[config.mk]
export PLATFORM = ihp-sg13g2
export DESIGN_NAME = div24u_seq_flat
export DESIGN_NICKNAME = d
export VERILOG_FILES = /design/src/rtl/div24u_seq_pkg.sv /design/src/rtl/div24u_seq_if.sv /design/src/rtl/div24u_seq_div_step.sv /design/src/rtl/div24u_seq.sv /design/src/flat_wrapper.sv
export SDC_FILE = /design/constraint.sdc
export NUM_CORES = 1
export LEC_CHECK = 0
export BUFFER_PORTS_ARGS = -buffer_cell sg13g2_buf_2
export CORE_MARGIN = 20
export CORE_UTILIZATION = 62
export DETAILED_ROUTE_END_ITERATION = 7
export PLACE_DENSITY = 0.95
export SLEW_MARGIN = 20
export SYNTH_ARGS = -nofsm -noshare
export SYNTH_HDL_FRONTEND = slang
export SYNTH_SLANG_ARGS = --single-unit
[constraint.sdc]
create_clock -name clk -period 3 [get_ports clk]
set_input_delay 0.6 -clock clk [delete_from_list [all_inputs] [get_ports clk]]
set_output_delay 0.6 -clock clk [all_outputs]
set_load 0.05 [all_outputs]
[src/rtl/div24u_seq_pkg.sv]
// Shared types and sizing for the div24u_seq restoring divider.
package div_pkg;

  localparam int unsigned DW_DEF = 12;
  localparam int unsigned CNT_W_DEF = $clog2(DW_DEF + 1);

  typedef enum logic [1:0] {
    IDLE = 2'd0,
    CALC = 2'd1,
    DONE = 2'd2
  } state_e;

  function automatic int unsigned cnt_width(input int unsigned dw);
    return $clog2(dw + 1);
  endfunction

endpackage

[src/rtl/div24u_seq_if.sv]
// Operand/result handshake bundle for div24u_seq; rem exists only with DIV_REMAINDER_EN.
interface div24u_seq_if
  import div_pkg::*;
#(
  parameter int unsigned DW = DW_DEF
);

  logic              in_valid;
  logic              in_ready;
  logic [2*DW-1:0]   dividend;
  logic [DW-1:0]     divisor;
  logic              out_valid;
  logic              out_ready;
  logic [DW-1:0]     quot;
`ifdef DIV_REMAINDER_EN
  logic [DW-1:0]     rem;
`endif
  logic              ovf;
  logic              dz;

  modport master (
    output in_valid, dividend, divisor, out_ready,
`ifdef DIV_REMAINDER_EN
    input  rem,
`endif
    input  in_ready, out_valid, quot, ovf, dz
  );

  modport slave (
    input  in_valid, dividend, divisor, out_ready,
`ifdef DIV_REMAINDER_EN
    output rem,
`endif
    output in_ready, out_valid, quot, ovf, dz
  );

endinterface

[src/rtl/div24u_seq_div_step.sv]
// One combinational restoring-division step: shift in a dividend bit, trial-subtract the divisor.
module div_step
  import div_pkg::*;
#(
  parameter int unsigned DW = DW_DEF
) (
  input  logic [DW-1:0] r,
  input  logic          bit_in,
  input  logic [DW-1:0] divisor,
  output logic [DW-1:0] r_next_c,
  output logic          qbit_c
);

  logic [DW:0] t;
  logic [DW:0] diff;

  // r < divisor always holds, so t < 2*divisor and the new remainder fits in DW bits
  always_comb begin
    t        = {r, bit_in};
    diff     = t - {1'b0, divisor};
    qbit_c   = (t >= {1'b0, divisor});
    r_next_c = qbit_c ? diff[DW-1:0] : t[DW-1:0];
  end

endmodule

[src/rtl/div24u_seq.sv]
// 2*DW / DW unsigned sequential restoring divider, one quotient bit per clock.
// Remainder output port is built only when DIV_REMAINDER_EN is defined.
module div24u_seq
  import div_pkg::*;
#(
  parameter int unsigned DW         = DW_DEF,
  parameter int unsigned LSB_IGNORE = 0
) (
  input  logic         clk,
  input  logic         rst_n,
  div24u_seq_if.slave  bus
);

  localparam int unsigned     CNT_W     = cnt_width(DW);
  localparam logic [2*DW-1:0] KEEP_MASK = {(2*DW){1'b1}} << LSB_IGNORE;

  state_e          state;
  state_e          state_n;

  logic [DW-1:0]   part_r;
  logic [DW-1:0]   divisor_q;
  logic [DW-1:0]   shift_q;
  logic [CNT_W-1:0] cnt;

  logic            in_ready_q;
  logic            out_valid_q;
  logic [DW-1:0]   quot_q;
  logic            ovf_q;
  logic            dz_q;

  logic [2*DW-1:0] dividend_eff_c;
  logic [DW-1:0]   hi_c;
  logic            accept_c;
  logic            dz_hit_c;
  logic            ovf_hit_c;
  logic            flagged_c;
  logic            last_step_c;
  logic [DW-1:0]   r_step_c;
  logic            qbit_c;

  div_step #(.DW(DW)) u_step (
    .r        (part_r),
    .bit_in   (shift_q[DW-1]),
    .divisor  (divisor_q),
    .r_next_c (r_step_c),
    .qbit_c   (qbit_c)
  );

  // Capture-time decode of the incoming operands
  always_comb begin
    dividend_eff_c = bus.dividend & KEEP_MASK;
    hi_c           = dividend_eff_c[2*DW-1:DW];
    accept_c       = bus.in_valid & in_ready_q;
    dz_hit_c       = (bus.divisor == '0);
    ovf_hit_c      = !dz_hit_c && (hi_c >= bus.divisor);
    flagged_c      = dz_q | ovf_q;
    last_step_c    = (cnt == CNT_W'(1));
  end

  always_ff @(posedge clk or negedge rst_n) begin
    if (!rst_n) state <= IDLE;
    else        state <= state_n;
  end

  // Flagged ops pass through CALC for one cycle so their result appears at E+1
  always_comb begin
    state_n = state;
    case (state)
      IDLE:    if (accept_c) state_n = CALC;
      CALC:    if (flagged_c || last_step_c) state_n = DONE;
      DONE:    if (bus.out_ready) state_n = IDLE;
      default: state_n = IDLE;
    endcase
  end

  always_ff @(posedge clk or negedge rst_n) begin
    if (!rst_n) begin
      in_ready_q  <= 1'b1;
      out_valid_q <= 1'b0;
      quot_q      <= '0;
      ovf_q       <= 1'b0;
      dz_q        <= 1'b0;
      part_r      <= '0;
      divisor_q   <= '0;
      shift_q     <= '0;
      cnt         <= '0;
    end else begin
      in_ready_q  <= (state_n == IDLE);
      out_valid_q <= (state_n == DONE);
      case (state)
        IDLE: begin
          if (accept_c) begin
            divisor_q <= bus.divisor;
            shift_q   <= dividend_eff_c[DW-1:0];
            dz_q      <= dz_hit_c;
            ovf_q     <= ovf_hit_c;
            if (dz_hit_c || ovf_hit_c) begin
              quot_q <= '1;
              part_r <= '0;
              cnt    <= '0;
            end else begin
              quot_q <= '0;
              part_r <= hi_c;
              cnt    <= CNT_W'(DW);
            end
          end
        end
        CALC: begin
          if (!flagged_c) begin
            part_r  <= r_step_c;
            shift_q <= {shift_q[DW-2:0], 1'b0};
            quot_q  <= {quot_q[DW-2:0], qbit_c};
            cnt     <= cnt - CNT_W'(1);
          end
        end
        default: ;
      endcase
    end
  end

`ifdef DIV_REMAINDER_EN
  logic [DW-1:0] rem_q;

  // Final remainder is latched on the last step; flagged ops report zero
  always_ff @(posedge clk or negedge rst_n) begin
    if (!rst_n) begin
      rem_q <= '0;
    end else if (state == IDLE && accept_c) begin
      rem_q <= '0;
    end else if (state == CALC && !flagged_c && last_step_c) begin
      rem_q <= r_step_c;
    end
  end

  assign bus.rem = rem_q;
`endif

  assign bus.in_ready  = in_ready_q;
  assign bus.out_valid = out_valid_q;
  assign bus.quot      = quot_q;
  assign bus.ovf       = ovf_q;
  assign bus.dz        = dz_q;

endmodule
[src/flat_wrapper.sv]
// flat-port wrapper written by rule: the top's interface ports become plain ports
module div24u_seq_flat import div_pkg::*;
#(
  parameter int unsigned DW         = DW_DEF,
  parameter int unsigned LSB_IGNORE = 0
)
  (clk, rst_n, bus_in_valid, bus_dividend, bus_divisor, bus_out_ready, bus_in_ready, bus_out_valid, bus_quot, bus_ovf, bus_dz);
  div24u_seq_if #(.DW(DW)) bus_i ();
  input  logic clk;
  input  logic rst_n;
  input wire logic [$bits(bus_i.in_valid)-1:0] bus_in_valid;
  input wire logic [$bits(bus_i.dividend)-1:0] bus_dividend;
  input wire logic [$bits(bus_i.divisor)-1:0] bus_divisor;
  input wire logic [$bits(bus_i.out_ready)-1:0] bus_out_ready;
  output wire logic [$bits(bus_i.in_ready)-1:0] bus_in_ready;
  output wire logic [$bits(bus_i.out_valid)-1:0] bus_out_valid;
  output wire logic [$bits(bus_i.quot)-1:0] bus_quot;
  output wire logic [$bits(bus_i.ovf)-1:0] bus_ovf;
  output wire logic [$bits(bus_i.dz)-1:0] bus_dz;
  assign bus_i.in_valid = bus_in_valid;
  assign bus_i.dividend = bus_dividend;
  assign bus_i.divisor = bus_divisor;
  assign bus_i.out_ready = bus_out_ready;
  assign bus_in_ready = bus_i.in_ready;
  assign bus_out_valid = bus_i.out_valid;
  assign bus_quot = bus_i.quot;
  assign bus_ovf = bus_i.ovf;
  assign bus_dz = bus_i.dz;
  div24u_seq #(.DW(DW), .LSB_IGNORE(LSB_IGNORE)) u_core (.clk(clk), .rst_n(rst_n), .bus(bus_i));
endmodule
==> results.ini <==
[outcome]
status = finished with violations
failed_checks = fanout limit

[final_layout]
synthToLayoutAreaGrowth_pct = 15.7
diodes = 0
fin_cells = 504
drive_gt1_share_pct = 15.1
nets = 539

[synth]
netlist.area_leader.share_pct = 45.2
yosysTopAreaCell = dfrbpq_1
ys.flop_type = dfrbpq_1
yosys.area_share.xor_xnor_pct = 4.47
yosys.area_share.simple_pct = 22.7
synth_area_per_cell_sq_um = 14.8
synth.area.top_cells = dfrbpq_1 45%, o21ai_1 9.4%, a21oi_1 5.6%
syn_nets = 456
yosysUniqueCellTypes = 33
netlist_instances = 416
synth_comb_area_leader = simple AND/OR/NAND/NOR gates
synth_seq_cells = 57
synth-compound-area-share_pct = 20.4
syn_area_sq_um = 6180
muxShareOfSynthArea_pct = 2.35
seq_area_frac_synth_pct = 45.2
yosysWarnings = 1

[clock_tree]
cts_setup_buffers = 0
htreeDepth = 4
clock_latency_ns = 0.33
root_buffer = buf_4
clk_pin_slew_worst_paths_ns = 0.03
cts_tree = built
hold_buffers = 0
cts_made_buffers = 17
cts.sinks = 57
post_cts_resized = 0
clk_path_buf_depth = 2

[sta]
slew_headroom_pct = 83.0
worst_clock_skew_ns = 0.00371
slew_violations = 0
rsz0062_at_grt = no
drv_fanout = 1
worst_slew_pin_slew_ns = 0.426
fin_setup_tns_ns = 0
clock.fmax_mhz = 504
period_share_pct = 66.1
setup_viol = 0
hold_violations = 0
period_needed_ns = 1.98

[die]
io-pin-count = 56
tap_cells = 0
die_x_um = 140
start_util_pct = 65.8
die_area_sq_um = 19500
core_region_area_sq_um = 9390
die_y_um = 140
num_rows = 25

[placed_design]
place.detailed.hpwl_um = 10500
gp_congestion = 0.525
placed_cells = 480
io_buffers = 55

[routing]
vias = 3424
first_iter_violations = 300
post_drt_via_cell_ratio = 6.79
firstDrtPassIters = 4
drc = 0
ant_nets = 0
avgRoutedWirePerCell_um = 27.2
drt_wl_total_um = 13700

[pwr]
vdd_drop_max_mv = 5.43
finalPower_mw = 4.21
p_leak_nw = 197
power.density_nw_per_um2 = 589

[global_routing]
top_usage_layer = Metal2
grtUsagemetal2_pct = 26.5
grt_overflow = 0
grt_pass1_vias = 3217
grt_use_metal3_pct = 13.4
use_metal4_pct = 1.03
grtUsageTotal_pct = 9.77
grt_pass1_wl_um = 21300
grt_max_degree = 17
antenna_found_initial = 0

[setup_path]
slowest_delay_ns = 0.21
cp-end-kind = register
cpMostUsedCell = a221oi_1
cp.arrival_ns = 2.19
cp_cell_sequence = buf_2 -> nand2b_1 -> nand2_1 -> a221oi_1 -> or3_1 -> a22oi_1 -> o21ai_1 -> nand3_1 -> and3_1 -> buf_1 -> a221oi_1 -> a21oi_1
cpMaxStageDelayCell = a221oi_1
required_ns = 3.20
crit_path_start_kind = primary input
crit_fanout = 7
critPathKind = in2reg

[min_path]
min_path_type = reg2reg

[job]
drv_cap = 0

-- metal layers --
layer   vias up  wire, um
Metal5        -         7
Metal1     1654         -
Metal4        2      1420
Metal2     1533      7010
Metal3      235      5280
-- state kept, by name, summed over array words and instances (netlist names) --
name                  flops
u_core.state              1
u_core.divisor_q         12
u_core.bus.ovf            1
u_core.bus.out_valid      1
u_core.part_r            12
u_core.cnt                4
u_core.shift_q           12
u_core.bus.quot          12
u_core.bus.dz             1
u_core.bus.in_ready       1
-- critical path, delay by kind of cell --
| kind | cells | cell delay, ns |
|---|---|---|
| simple gates | 5 | 0.63 |
| buf+inv | 2 | 0.23 |
| compound gates | 5 | 0.72 |
-- power by group --
group	total, mW	internal (mW)	switching (mW)
registers	1.77	1.55	0.213
logic	1.80	0.701	1.10
clock network	0.638	0.408	0.230
total	4.21	2.66	1.55
-- path summary, 6_finish.rpt --
check                           slack [ns]             endpoint                from  depth (start not counted)
worst max-delay path                  1.02     u_core.part_r[5]    bus_dividend[12]                         12
worst min-delay path                  0.29    u_core.shift_q[6]   u_core.shift_q[6]                          2
worst max register to register        1.02     u_core.part_r[6]  u_core.shift_q[11]                         11
worst min register to register        0.29    u_core.shift_q[6]   u_core.shift_q[6]                          2
max in group asynchronous             1.91  u_core.divisor_q[6]               rst_n                          3
min in group asynchronous             0.50       u_core.bus.ovf               rst_n                          1
-- Yosys cell counts (2+ instances only) --
cell,number
a21o_1,6
a21oi_1,38
a221oi_1,11
a22oi_1,8
and2_1,18
and3_1,2
buf_1,18
buf_2,2
dfrbpq_1,57
inv_1,21
mux2_1,8
nand2_1,45
nand2b_1,25
nand3_1,7
nand3b_1,2
nor2_1,17
nor2b_1,17
nor3_1,10
nor4_1,5
o21ai_1,64
or2_1,5
or3_1,2
xnor2_1,13
xor2_1,6
-- layout by cell type, fill, tap and decap left out, drive strengths merged --
cell type / synthesis / routed
buf: 22 / 103
o21ai: 64 / 64
dfrbpq: 57 / 57
nand2: 46 / 46
a21oi: 38 / 38
inv: 21 / 28
nand2b: 25 / 25
and2: 18 / 18
nor2b: 18 / 18
nor2: 18 / 18
xnor2: 13 / 13
a221oi: 11 / 11
nor3: 10 / 10
a22oi: 8 / 8
mux2: 8 / 8
nand3: 7 / 7
a21o: 7 / 7
xor2: 6 / 6
nor4: 5 / 5
or2: 5 / 5
or3: 2 / 2
nand3b: 2 / 2
and3: 2 / 2
or4: 1 / 1
nand4: 1 / 1
and4: 1 / 1
-- layout make-up --
type,count,area (sq um)
sequential,57,2790
clock buffer,17,392
fill,374,2250
timing repair buffer,86,724
multi-input combinational,316,3080
clock inverter,7,38.1
inverter,21,114
-- cell families after synthesis --
logic type      after synthesis
mux                           8
simple gates                161
buf+inv                      43
flops                        57
compound gates              128
xor+xnor                     19
-- through the flow --
stage | utilization, % | setup slack (ns) | area (sq um) | hold WS, ns
global route | 76.1 | 0.827 | 7140 | 0.307
CTS | 76.1 | 1.05 | 7140 | 0.286
global placement | 71.5 | 0.906 | 6710 | 0.271
finish | 76.1 | 1.02 | 7140 | 0.288
floorplan | - | 1.16 | 6180 | 0.262
detailed placement | 71.5 | 0.754 | 6710 | 0.277
(Power assumes the default switching activity.)
